`src/rtl/sensor_ctrl.sv`:
```
`default_nettype none
// ============================================================================
//  Module   : sensor_ctrl
//  Purpose  : Measurement scheduler and result filter around sensor_core.
//             Fires a measurement every PERIOD_CYC cycles and waits for
//             completion, with a timeout. Keeps a 4-sample moving average
//             of good echo counts and presents each result on a
//             valid/ready port.
//  Ports    : clk_sys, rst_n (async, active-low)
//             enable                          - allow periodic measurement
//             fire_measure                    - 1-cycle start pulse to core
//             done_measure/data_measure/err_measure - core completion
//             out_valid/out_ready/out_data/out_err/out_fill - result port
//             overrun                         - sticky lost-result flag
//  Revision : 1.0 - initial release
// ============================================================================
module sensor_ctrl #(
    parameter int unsigned PERIOD_CYC  = 3000000,  // must exceed TIMEOUT_CYC + 8
    parameter int unsigned TIMEOUT_CYC = 2400000
) (
    input  logic        clk_sys,
    input  logic        rst_n,
    input  logic        enable,
    output logic        fire_measure,
    input  logic        done_measure,
    input  logic [31:0] data_measure,
    input  logic        err_measure,
    output logic        out_valid,
    input  logic        out_ready,
    output logic [31:0] out_data,
    output logic        out_err,
    output logic [2:0]  out_fill,
    output logic        overrun
);

    localparam int unsigned PW = $clog2(PERIOD_CYC);
    localparam int unsigned TW = $clog2(TIMEOUT_CYC);
    localparam logic [PW-1:0] C_PERIOD_LAST  = PW'(PERIOD_CYC - 1);
    localparam logic [TW-1:0] C_TIMEOUT_LAST = TW'(TIMEOUT_CYC - 1);

    typedef enum logic [1:0] {
        ST_IDLE = 2'd0,
        ST_FIRE = 2'd1,
        ST_WAIT = 2'd2,
        ST_GAP  = 2'd3
    } state_t;

    state_t        r_state;
    state_t        w_state_nxt;
    logic [PW-1:0] r_period;
    logic [TW-1:0] r_timer;

    // Stage 1: measurement outcome registered at the end of the WAIT cycle
    logic          w_evt;
    logic          w_evt_good;
    logic          r_evt;
    logic          r_evt_good;
    logic [31:0]   r_evt_data;

    // Stage 2: averaging window and result registers
    logic [31:0]   r_win [4];       // r_win[3] is the oldest sample
    logic [33:0]   r_sum;
    logic [2:0]    r_fill;
    logic [31:0]   r_out_data;
    logic          r_out_valid;
    logic          r_out_err;
    logic          r_overrun;

    logic [2:0]    w_fill_nxt;
    logic [33:0]   w_sum_nxt;
    logic [40:0]   w_prod85;
    logic [31:0]   w_avg;

    // ------------------------------------------------------------------
    // Scheduler FSM
    // ------------------------------------------------------------------
    always_ff @(posedge clk_sys or negedge rst_n) begin
        if (!rst_n) begin
            r_state <= ST_IDLE;
        end else begin
            r_state <= w_state_nxt;
        end
    end

    always_comb begin
        w_state_nxt = r_state;
        w_evt       = 1'b0;
        w_evt_good  = 1'b0;
        case (r_state)
            ST_IDLE: begin
                if (enable) begin
                    w_state_nxt = ST_FIRE;
                end
            end
            ST_FIRE: begin
                w_state_nxt = ST_WAIT;
            end
            ST_WAIT: begin
                // A completion in the final timeout cycle still counts as a sample.
                if (done_measure) begin
                    w_evt       = 1'b1;
                    w_evt_good  = ~err_measure;
                    w_state_nxt = ST_GAP;
                end else if (r_timer == C_TIMEOUT_LAST) begin
                    w_evt       = 1'b1;
                    w_state_nxt = ST_GAP;
                end
            end
            ST_GAP: begin
                if (r_period == C_PERIOD_LAST) begin
                    w_state_nxt = enable ? ST_FIRE : ST_IDLE;
                end
            end
            default: w_state_nxt = ST_IDLE;
        endcase
    end

    assign fire_measure = (r_state == ST_FIRE);

    // The FIRE cycle is period cycle 0, so the counter leaves FIRE at 1 and
    // GAP sees PERIOD_CYC-1 exactly PERIOD_CYC-1 cycles after the fire.
    always_ff @(posedge clk_sys or negedge rst_n) begin
        if (!rst_n) begin
            r_period <= '0;
            r_timer  <= '0;
        end else begin
            if (r_state == ST_FIRE) begin
                r_period <= PW'(1);
            end else if (r_state != ST_IDLE) begin
                r_period <= r_period + PW'(1);
            end

            if (r_state == ST_FIRE) begin
                r_timer <= '0;
            end else if (r_state == ST_WAIT) begin
                r_timer <= r_timer + TW'(1);
            end
        end
    end

    // ------------------------------------------------------------------
    // Stage 1 capture
    // ------------------------------------------------------------------
    always_ff @(posedge clk_sys or negedge rst_n) begin
        if (!rst_n) begin
            r_evt      <= 1'b0;
            r_evt_good <= 1'b0;
            r_evt_data <= '0;
        end else begin
            r_evt      <= w_evt;
            r_evt_good <= w_evt_good;
            if (w_evt_good) begin
                r_evt_data <= data_measure;
            end
        end
    end

    // ------------------------------------------------------------------
    // Stage 2: running sum and average of the post-update window
    // ------------------------------------------------------------------
    always_comb begin
        w_fill_nxt = (r_fill == 3'd4) ? 3'd4 : r_fill + 3'd1;
        // Empty slots hold zero, so subtracting the oldest is always valid.
        w_sum_nxt  = r_sum + {2'b00, r_evt_data} - {2'b00, r_win[3]};
        // 85/256 approximates 1/3; truncation gives the floor of the product.
        w_prod85   = {7'd0, w_sum_nxt} * 41'd85;
        case (w_fill_nxt)
            3'd1:    w_avg = 32'(w_sum_nxt);
            3'd2:    w_avg = 32'(w_sum_nxt >> 1);
            3'd3:    w_avg = 32'(w_prod85 >> 8);
            default: w_avg = 32'(w_sum_nxt >> 2);
        endcase
    end

    always_ff @(posedge clk_sys or negedge rst_n) begin
        if (!rst_n) begin
            for (int i = 0; i < 4; i++) begin
                r_win[i] <= '0;
            end
            r_sum       <= '0;
            r_fill      <= '0;
            r_out_data  <= '0;
            r_out_valid <= 1'b0;
            r_out_err   <= 1'b0;
            r_overrun   <= 1'b0;
        end else begin
            if (r_evt) begin
                // A new result always loads; it is only lost data when the
                // pending one is not being taken this cycle.
                r_out_valid <= 1'b1;
                r_out_err   <= ~r_evt_good;
                if (r_out_valid && !out_ready) begin
                    r_overrun <= 1'b1;
                end
                if (r_evt_good) begin
                    r_win[0]   <= r_evt_data;
                    r_win[1]   <= r_win[0];
                    r_win[2]   <= r_win[1];
                    r_win[3]   <= r_win[2];
                    r_sum      <= w_sum_nxt;
                    r_fill     <= w_fill_nxt;
                    r_out_data <= w_avg;
                end
            end else if (r_out_valid && out_ready) begin
                r_out_valid <= 1'b0;
            end
        end
    end

    assign out_valid = r_out_valid;
    assign out_data  = r_out_data;
    assign out_err   = r_out_err;
    assign out_fill  = r_fill;
    assign overrun   = r_overrun;

endmodule
`default_nettype wire

```
`config.mk`:
```
export PLATFORM = ihp-sg13g2
export DESIGN_NAME = sensor_ctrl
export DESIGN_NICKNAME = d
export VERILOG_FILES = /design/src/rtl/sensor_ctrl.sv
export SDC_FILE = /design/constraint.sdc
export NUM_CORES = 1
export LEC_CHECK = 0
export BUFFER_PORTS_ARGS = -buffer_cell sg13g2_buf_4
export CORE_MARGIN = 20
export CORE_UTILIZATION = 47
export CTS_BUF_LIST = sg13g2_buf_4 sg13g2_buf_8
export CTS_CLUSTER_DIAMETER = 40
export DETAILED_ROUTE_END_ITERATION = 12
export HOLD_SLACK_MARGIN = 0.15
export PLACE_DENSITY_LB_ADDON = 0.08
export RECOVER_POWER = 100
export SYNTH_ARGS = -nofsm -noshare
export SYNTH_HDL_FRONTEND = slang
export SYNTH_SLANG_ARGS = --single-unit
```
`constraint.sdc`:
```
create_clock -name clk_sys -period 11.3 [get_ports clk_sys]
set_clock_uncertainty 0.2 [all_clocks]
set_input_delay 1.13 -clock clk_sys [delete_from_list [all_inputs] [get_ports clk_sys]]
set_output_delay 1.13 -clock clk_sys [all_outputs]
set_load 0.005 [all_outputs]
```
==> summary.md, run 1 <==
| Metric | Value |
|---|---|
| Sequential-to-total area share from yosys stat | 28.3% |
| Ys Warns | 1 |
| Gr ovfl total | 0 |
| Worst Tran Pin Value | 0.904 ns |
| Crit path to | out_data[27] |
| Post-CTS setup buffers | 0 |
| Fraction of layout cells with a size suffix above 1 | 4.07% |
| CTS tree | built |
| CP Data Required Time | around 11 ns |
| Crit path kind | reg2reg |
| Gr usage total | 9.82% |
| Largest net degree at the start of global routing | 9 |
| Finish-stage setup viols | 0 |
| Metal4 WL | 2860 um |
| Synth Register Bits | 280 |
| # Max-Cap Violations | 0 |
| Synth unique cells | 37 |
| Hold Path Origin | out_data[30] |
| Worst Path Arrival | 5.85 ns |
| Vias in the first global route | 25700 |
| Startpoint type of the worst setup path | register |
| Starting DRC count in detailed routing | 1092 |
| Final period utilization | 51.7% |
| Hold Crit Class | reg2reg |
| Tapcells | 0 |
| Netlist Area Pre-Place | ~49000 um2 |
| R2R depth | 26 |
| Final hold vios | 0 |
| CP endpoint kind | register |
| Synth top area share | 28.3% |
| Antenna Nets Post-Route | 0 |
| CP Max Fanout | 8 |
| Number of CTS-inserted buffers | 65 |
| Syn_nets | 3740 |
| Clock-pin slew on the worst setup and hold paths | 0.03 ns |
| Worst R2R Start | r_evt_data[3] |
| Routed len/inst | 26.3 um |
| Die area | 131000 um2 |
| Metal2 WL | 48200 um |
| Routed WL | 101000 um |
| Initial Util | 47.6% |
| Area delta synth->final | 7.28% |
| Standard-cell rows | 84 |
| Commonest non-fill, non-tap cells in the layout | 407 x o21ai_1, 393 x nand2_1, 283 x xnor2_1, 280 x dfrbpq_1, 261 x nor2_1 |
| Pre-antenna DRT Iters | 5 |
| Reg2reg end | out_data[27] |
| Fin util | 51.1% |
| CTS root buf | buf_8 |
| WL Metal3 | 49900 um |
| Die Width | around 360 um |
| Finished Cell Area | approximately 52000 um2 |
| Final min period | 5.84 ns |
| Clock sink count | 280 |
| Core Area | 102000 um2 |
| Synthesized instance count | roughly 3700 |
| Unrepaired setup endpoints after global routing | no |
| I/O pin count | 77 |
| Antenna Cells | 0 |
| Total Neg Setup Slack | 0 ns |
| Main area contributors after synthesis | dfrbpq_1 28%, xnor2_1 8.5%, o21ai_1 7.6% |
| Dpl cell area | around 47000 um2 |
| Post-synth top area cell | dfrbpq_1 |
| IO buf count | 76 |
| GPL Wtd Cong | 0.491 |
| Final slew viol count | 0 |
| Total Nets Final | 3833 |
| Fmax | 171 MHz |
| Status | complete, no violations |
| R2R setup slack | between 5 and 6 ns |
| Main synth FF type | dfrbpq_1 |
| Avg Synthesized Cell Area | 13.1 um2 |
| Worst setup path startpoint | r_evt_data[3] |
| Most common cell after layout, fill and taps aside | o21ai_1 |
| Slew HR | roughly 64% |
| Die H | 361 um |
| # DRC | 0 |
| CTS H-tree depth | 3 |
| Antenna violations before repair | 0 |
| First-pass GRT wire length | 161000 um |
| Detailed placement HPWL | 78900 um |
| Clk Latency, worst-skew pair | 0.34 ns |
| Vias | 25500 |
| Vias per Instance | 6.66 |
| Clock tree buffer depth | 3 |
| Max-fanout violation count | 0 |
[metrics by stage]
step,hold slack (ns),setup WS [ns],std cells
detailed placement,0.0731,5.69,3537
finish,0.132,5.46,3834
global placement,0.0704,5.81,3537
global route,0.157,5.00,3834
CTS,0.150,5.69,3834
floorplan,0.0612,7.01,3702
[metal layers]
metal   vias up  GRT usage, %  share of wire, %
Metal1    13100             -                 -
Metal2    11900          21.8                48
Metal3      554          17.6                49
Metal4        5         0.183               2.8
Metal5        -             0             0.054
[cells by family after synthesis]
kind of cell / after synthesis / synth area share, %
buffers and inverters: 615 / 10.5
flip-flops: 280 / 28.3
AO/OA/AOI/OAI: 945 / 20.0
XOR/XNOR: 362 / 10.8
AND/OR/NAND/NOR: 1316 / 23.5
multiplexers: 184 / 6.89
[area by class of cell]
| cell class | count | area (um2) |
|---|---|---|
| Sequential cell | 280 | 13700 |
| Inverter | 135 | 735 |
| Clock buffer | 74 | 1750 |
| Timing Repair Buffer | 506 | 5950 |
| Clock inverter | 32 | 278 |
| Multi-Input combinational cell | 2807 | 29600 |
| Fill cell | 6026 | 49900 |
[state kept, by name, summed over array words and instances (netlist names), 2 cells and up]
register and flops:
out_data 32, out_fill 3, r_evt_data 32, r_period 22, r_state 2, r_sum 34
r_timer 22, r_win 128
[what timing repair did]
action / 4_1_cts / 5_1_grt
setup endpoints to repair: 0 / 0
hold buffers: 191 / 0
resized for setup: 0 / 0
hold endpoints to repair: 195 / 0
[synth_stat cells (7+ instances only)]
master	n
dfrbpq_1	280
nor2_1	259
a21oi_1	236
nand3_1	149
nor3_1	101
and4_1	20
or3_1	15
nor2_2	7
nor4_2	8
nor2b_1	27
a21o_1	87
xnor2_1	283
or2_1	53
buf_4	33
and2_1	83
buf_1	301
nand3b_1	12
or4_1	12
nand2_1	392
inv_1	135
nor4_1	32
a21oi_2	11
mux2_1	182
buf_8	22
a22oi_1	97
nand4_1	45
a221oi_1	107
xor2_1	79
buf_2	123
nand2b_1	65
o21ai_1	407
and3_1	27
[worst min path at each step]
stage,end,slack (ns),cells after the start
floorplan,out_err,0.06,1
global placement,r_win[15],0.07,2
detailed placement,r_win[14],0.07,2
CTS,r_period[20],0.15,2
global route,r_win[17],0.16,1
finish,out_data[30],0.13,2
[critical path, cell delays in order, from the launching register on]
cell	delay [ns]
dfrbpq_1	0.25
xnor2_1	0.16
xor2_1	0.26
a21o_1	0.18
nand4_1	0.26
buf_1	0.18
a221oi_1	0.47
o21ai_1	0.21
mux2_1	0.18
nand2_1	0.22
buf_1	0.24
nor2_1	0.22
nor2_1	0.19
xor2_1	0.20
xnor2_1	0.17
xnor2_1	0.31
mux2_1	0.24
a221oi_1	0.25
nor3_1	0.11
a221oi_1	0.29
o21ai_1	0.20
a21oi_1	0.21
or2_1	0.13
and3_1	0.13
xor2_1	0.11
a221oi_1	0.09
a21oi_1	0.08
Power of run 1 is not shown: default switching activity piles up to over one toggle a cycle in this logic, so the estimate is an artifact.
==> run 2: changes to the inputs <==
clock period = 6.1 ns   (was 11.3 ns; I/O delays follow)
==> run 2 against run 1 <==
  * The run now ends with fanout limit unresolved
  * Global-route usage is 0.24 points higher
  * Utilization is 0.51 points higher
  * Largest cell class unchanged
  * Maximum frequency is 4.0% higher
  * Clock-buffer cell count is 11 higher
  * Highest routed layer is now Metal4
  * Die area stayed put
  * Sequential share of layout area is 0.26 points lower
  * Critical path depth is 2 lower
  * Register-to-register slack worse by 5.0 ns
==> summary.md, run 2 (synthesis results as in run 1) <==
| Metric | Value |
|---|---|
| CP Max Fanout | 8 (unchanged) |
| I/O pin count | 77 (unchanged) |
| Post-CTS setup buffers | 0 (unchanged) |
| Slew HR | 75.1% (was 63.9%) |
| Final min period | 5.61 ns (was 5.84 ns) |
| Final period utilization | 92.0% (was 51.7%) |
| Post-CTS Hold Fix Bufs | 201 (was 191) |
| Largest Register | r_win (unchanged) |
| Worst R2R Start | r_evt_data[1] (was r_evt_data[3]) |
| Commonest non-fill, non-tap cells in the layout | 407 x o21ai_1, 392 x nand2_1, 283 x xnor2_1, 280 x dfrbpq_1, 260 x nor2_1 (was 407 x o21ai_1, 393 x nand2_1, 283 x xnor2_1, 280 x dfrbpq_1, 261 x nor2_1) |
| Largest net degree at the start of global routing | 17 (was 9) |
| Post-cts sizing count | 0 (unchanged) |
| Die Width | 361 um (unchanged) |
| CTS tree | built (unchanged) |
| Filler instances | 5971 (was 6026) |
| Gr usage total | 10.1% (was 9.82%) |
| Vias per Instance | 6.61 (was 6.66) |
| Reg2reg end | out_data[23] (was out_data[27]) |
| Finish-stage setup viols | 0 (unchanged) |
| Kind of cell adding the most delay to the critical path | compound AO/OA/AOI/OAI gates (unchanged) |
| Unrepaired setup endpoints after global routing | no (unchanged) |
| Die area | 131000 um2 (unchanged) |
| Highest routed layer | Metal4 (was Metal5) |
| Worst path depth | 24 (was 26) |
| Detailed placement HPWL | 79200 um (was 78900 um) |
| IO buf count | 76 (unchanged) |
| Routed WL | 102000 um (was 101000 um) |
| # DRC | 0 (unchanged) |
| Metal2 WL | 48500 um (was 48200 um) |
| Largest regs | r_win (128), r_sum (34) (unchanged) |
| Standard-cell rows | 84 (unchanged) |
| Clk Latency, worst-skew pair | 0.38 ns (was 0.34 ns) |
| Antenna Cells | 0 (unchanged) |
| R2R depth | 24 (was 26) |
| Tapcells | 0 (unchanged) |
| Most common cell after layout, fill and taps aside | o21ai_1 (unchanged) |
| Worst Hold Depth | 2 (unchanged) |
| Worst Path Arrival | 5.67 ns (was 5.85 ns) |
| Antenna violations before repair | 0 (unchanged) |
| Clock sink count | 280 (unchanged) |
| Crit path cell chain | xnor2_1 -> xnor2_1 -> a21oi_1 -> a22oi_1 -> a21oi_1 -> a21o_1 -> a221oi_1 -> or3_1 -> a21oi_1 -> nor3_1 -> o21ai_1 -> a221oi_1 -> xnor2_1 -> mux2_1 -> a221oi_1 -> nor3_2 -> a221oi_1 -> o21ai_1 -> a21oi_1 -> nand3b_1 -> and3_1 -> xnor2_1 -> nand2_1 -> a22oi_1 |
| CTS H-tree depth | 4 (was 3) |
| Number of CTS-inserted buffers | 76 (was 65) |
| Pre-antenna DRT Iters | 5 (unchanged) |
| Antenna Nets Post-Route | 0 (unchanged) |
| Slowest library cell on the worst path | a221oi_1 (unchanged) |
| Max-fanout violation count | 1 (was 0) |
| Max reg flops | 128 (unchanged) |
| Total Nets Final | 3862 (was 3833) |
| GPL Wtd Cong | 0.487 (was 0.491) |
| Die H | 361 um (unchanged) |
| Max stage delay on crit path | 0.47 ns (about the same) |
| Starting DRC count in detailed routing | 1308 (was 1092) |
| Status | finished with violations (was complete, no violations) |
| Core Area | 102000 um2 (unchanged) |
| Vias in the first global route | 25700 (about the same) |
| Worst Tran Pin Value | 0.625 ns (was 0.904 ns) |
| Final hold vios | 0 (unchanged) |
| R2R setup slack | 0.49 ns (was 5.46 ns) |
| WP buf/inv | 0 (was 2) |
| Fraction of layout cells with a size suffix above 1 | 4.48% (was 4.07%) |
| Vias | 25500 (about the same) |
| WL Metal3 | 50400 um (was 49900 um) |
| Area delta synth->final | 8.36% (was 7.28%) |
| First-pass GRT wire length | 163000 um (was 161000 um) |
| Hold Path Origin | r_win[24] (was out_data[30]) |
| CP Data Required Time | 6.15 ns (was 11.31 ns) |
| Clock-pin slew on the worst setup and hold paths | 0.03 ns (about the same) |
| CP endpoint kind | register (unchanged) |
| Failing checks | fanout limit |
| Gr ovfl total | 0 (unchanged) |
| Final slew viol count | 0 (unchanged) |
| Clock tree buffer depth | 3 (unchanged) |
| WHS Endpoint | r_win[24] (was out_data[30]) |
| Routed len/inst | 26.5 um (was 26.3 um) |
| Fmax | 178 MHz (was 171 MHz) |
| Metal4 WL | 3150 um (was 2860 um) |
| Hold Crit Class | reg2reg (unchanged) |
| Initial Util | 47.6% (unchanged) |
| Total Neg Setup Slack | 0 ns (unchanged) |
| Startpoint type of the worst setup path | register (unchanged) |
| # Max-Cap Violations | 0 (unchanged) |
| CTS root buf | buf_8 (unchanged) |
| Crit path kind | reg2reg (unchanged) |
==> run 2: worst min-delay path, cell delays in order (launching register included) <==
cell	delay (ns)
dfrbpq_1	0.19
inv_1	0.06
o21ai_1	0.06
==> run 2: layout make-up <==
| type | count | area (um2) | share of cell area [%] |
|---|---|---|---|
| inverters | 135 | 735 | 1.40 |
| repair buffers | 524 | 6200 | 11.8 |
| flip-flops and latches | 280 | 13700 | 26.1 |
| clock buffers | 85 | 2000 | 3.81 |
| clock inverters | 28 | 241 | 0.459 |
| multi-input cells | 2807 | 29700 | 56.4 |
==> run 2: how the worst max path moves through the flow <==
| stage | from | end | slack (ns) |
|---|---|---|---|
| final | r_evt_data[1] | out_data[23] | 0.49 |
| after floorplan | r_evt_data[3] | out_data[31] | 1.81 |
| after detailed placement | r_evt_data[1] | out_data[27] | 0.66 |
| after global routing | r_evt_data[1] | out_data[23] | 0.03 |
| after global placement | r_evt_data[1] | out_data[27] | 0.87 |
| after CTS | r_evt_data[1] | out_data[27] | 0.65 |
==> run 2: layer usage <==
metal | track usage, % | vias up
Metal4 | 0.171 | 0
Metal2 | 22.3 | 11800
Metal3 | 18.1 | 605
Metal1 | - | 13100
Metal5 | 0 | -
==> run 2: stage by stage <==
stage          worst slack (ns)  hold WS [ns]  instances  instance area, um2  utilization, %
3_5_place_dp              0.659        0.0766       3541               47100            46.1
6_report                  0.487         0.147       3859               52600            51.6
2_1_floorplan              1.81        0.0612       3702               48500               -
3_3_place_gp              0.873        0.0719       3541               47100            46.1
5_1_grt                  0.0337         0.154       3859               52600            51.6
4_1_cts                   0.654         0.151       3855               52600            51.6
Power of run 2 is left out for the same reason.
==> run 3: changes to the inputs <==
CELL_PAD_IN_SITES_DETAIL_PLACEMENT = 0   (was unset)
CELL_PAD_IN_SITES_GLOBAL_PLACEMENT = 1   (was unset)
==> run 3 against run 2 <==
  * The flow now finishes without violations
  * Critical path depth up 1
  * Utilization down 0.38 points
  * First-iteration DRC count down 15%
  * Global-route usage up 0.074 points
  * Highest routed layer is now Metal5
==> summary.md, run 3 (synthesis results as in run 1) <==
| Metric | Value |
|---|---|
| Clock tree buffer depth | 3 (unchanged) |
| Unrepaired setup endpoints after global routing | no (unchanged) |
| Pre-antenna DRT Iters | 5 (unchanged) |
| Antenna Nets Post-Route | 0 (unchanged) |
| Final period utilization | 90.5% (was 92.0%) |
| Antenna Cells | 0 (unchanged) |
| CP endpoint kind | register (unchanged) |
| Vias | 25400 (was 25500) |
| CTS tree | built (unchanged) |
| Worst Tran Pin Value | 0.751 ns (was 0.625 ns) |
| Antenna violations before repair | 0 (unchanged) |
| Startpoint type of the worst setup path | register (unchanged) |
| Status | complete, no violations (was finished with violations) |
| Number of CTS-inserted buffers | 60 (was 76) |
| First-pass GRT wire length | 165000 um (was 163000 um) |
| I/O pin count | 77 (unchanged) |
| Clk Latency, worst-skew pair | 0.33 ns (was 0.38 ns) |
| Max reg flops | 128 (unchanged) |
| Final hold vios | 0 (unchanged) |
| CTS H-tree depth | 3 (was 4) |
| Clock-pin slew on the worst setup and hold paths | 0.03 ns (about the same) |
| Fraction of layout cells with a size suffix above 1 | 4.27% (was 4.48%) |
| CP Data Required Time | 6.11 ns (was 6.15 ns) |
| Worst Path Arrival | 5.53 ns (was 5.67 ns) |
| Slowest library cell on the worst path | a21oi_1 (was a221oi_1) |
| Worst path depth | 25 (was 24) |
| Crit path kind | reg2reg (unchanged) |
| WP buf/inv | 4 (was 0) |
| R2R depth | 25 (was 24) |
| Die area | 131000 um2 (unchanged) |
| Routed WL | 104000 um (was 102000 um) |
| Largest Register | r_win (unchanged) |
| Total Nets Final | 3839 (was 3862) |
| Clock sink count | 280 (unchanged) |
| Area delta synth->final | 7.56% (was 8.36%) |
| Cell mode on critical path | xnor2_1 |
| Final min period | 5.52 ns (was 5.61 ns) |
| Area occupied by multi-input gates | 29700 um2 (about the same) |
| Detailed placement HPWL | 81000 um (was 79200 um) |
| Hold Crit Class | reg2reg (unchanged) |
| Die Width | 361 um (unchanged) |
| Largest regs | r_win (128), r_sum (34) (unchanged) |
| # DRC | 0 (unchanged) |
| CP Max Fanout | 8 (unchanged) |
| Slew HR | 70.1% (was 75.1%) |
| Fin util | 51.2% (was 51.6%) |
| Finish-stage setup viols | 0 (unchanged) |
| Initial Util | 47.6% (unchanged) |
| Kind of cell adding the most delay to the critical path | compound AO/OA/AOI/OAI gates (unchanged) |
| GPL Wtd Cong | 0.488 (was 0.487) |
| Vias per Instance | 6.62 (was 6.61) |
| IO buf count | 76 (unchanged) |
| Die H | 361 um (unchanged) |
| Routed len/inst | 26.9 um (was 26.5 um) |
| Total Neg Setup Slack | 0 ns (unchanged) |
| Commonest non-fill, non-tap cells in the layout | 407 x o21ai_1, 392 x nand2_1, 283 x xnor2_1, 280 x dfrbpq_1, 260 x nor2_1 (unchanged) |
| Max-fanout violation count | 0 (was 1) |
| # Max-Cap Violations | 0 (unchanged) |
| Standard-cell rows | 84 (unchanged) |
| Fmax | 181 MHz (was 178 MHz) |
| Largest net degree at the start of global routing | 9 (was 17) |
| Final slew viol count | 0 (unchanged) |
| Gr ovfl total | 0 (unchanged) |
| Filler instances | 6044 (was 5971) |
| Core Area | 102000 um2 (unchanged) |
| Post-cts sizing count | 0 (unchanged) |
| Worst Hold Depth | 2 (unchanged) |
| CTS root buf | buf_8 (unchanged) |
| Tapcells | 0 (unchanged) |
| Most common cell after layout, fill and taps aside | o21ai_1 (unchanged) |
| Register area | 13700 um2 (unchanged) |
| Gr usage total | 10.1% (about the same) |
| Max stage delay on crit path | 0.36 ns (was 0.47 ns) |
| Starting DRC count in detailed routing | 1116 (was 1308) |
| Vias in the first global route | 25800 (was 25700) |
[run 3: cell count changes in the layout (fill, tap and decap cells not counted), sizes merged]
cell,change
dlygate4sd2,+1
dlygate4sd3,-11
inv,-1
buf,-6
[run 3: timing repair]
action                    4_1_cts  5_1_grt
hold endpoints to repair      197        1
hold buffers                  193        1
setup buffers                   0        0
[run 3: final cells by class]
| cell class | instances | area share, % |
|---|---|---|
| multi-input combinational | 2807 | 56.9 |
| sequential | 280 | 26.3 |
| timing repair buffer | 517 | 11.6 |
| clock buffer | 76 | 3.43 |
| inverter | 135 | 1.41 |
| clock inverter | 27 | 0.389 |
[run 3: worst paths after layout]
kind,to,from,slack (ns)
worst min-delay path,r_period[16],r_period[15],0.14
worst max-delay path,out_data[25],r_evt_data[1],0.58
worst max register to register,out_data[25],r_evt_data[1],0.58
min in group asynchronous,r_win[94],rst_n,0.48
max in group asynchronous,r_timer[1],rst_n,3.79
worst min register to register,r_period[16],r_period[15],0.14
[run 3: worst min-delay path, cell delays in order, from the launching register on]
cell and delay, ns:
dfrbpq_1 0.19, nand2_1 0.05, o21ai_1 0.06
[run 3: routing by layer]
metal	routed length (um)	GRT usage (%)	up-vias
Metal2	48700	22.0	11800
Metal4	2910	0.360	4
Metal1	-	-	13100
Metal5	24	0	-
Metal3	51900	18.5	495
[run 3: per-stage QoR]
step,hold slack [ns],setup slack [ns],area [um2],cells
after floorplan,0.0612,1.81,48500,3702
after global placement,0.0723,0.820,47100,3545
after detailed placement,0.0746,0.665,47100,3545
after CTS,0.150,0.653,52200,3841
after global routing,0.153,0.0183,52200,3842
final,0.144,0.579,52200,3842
Power of run 3 is left out for the same reason.
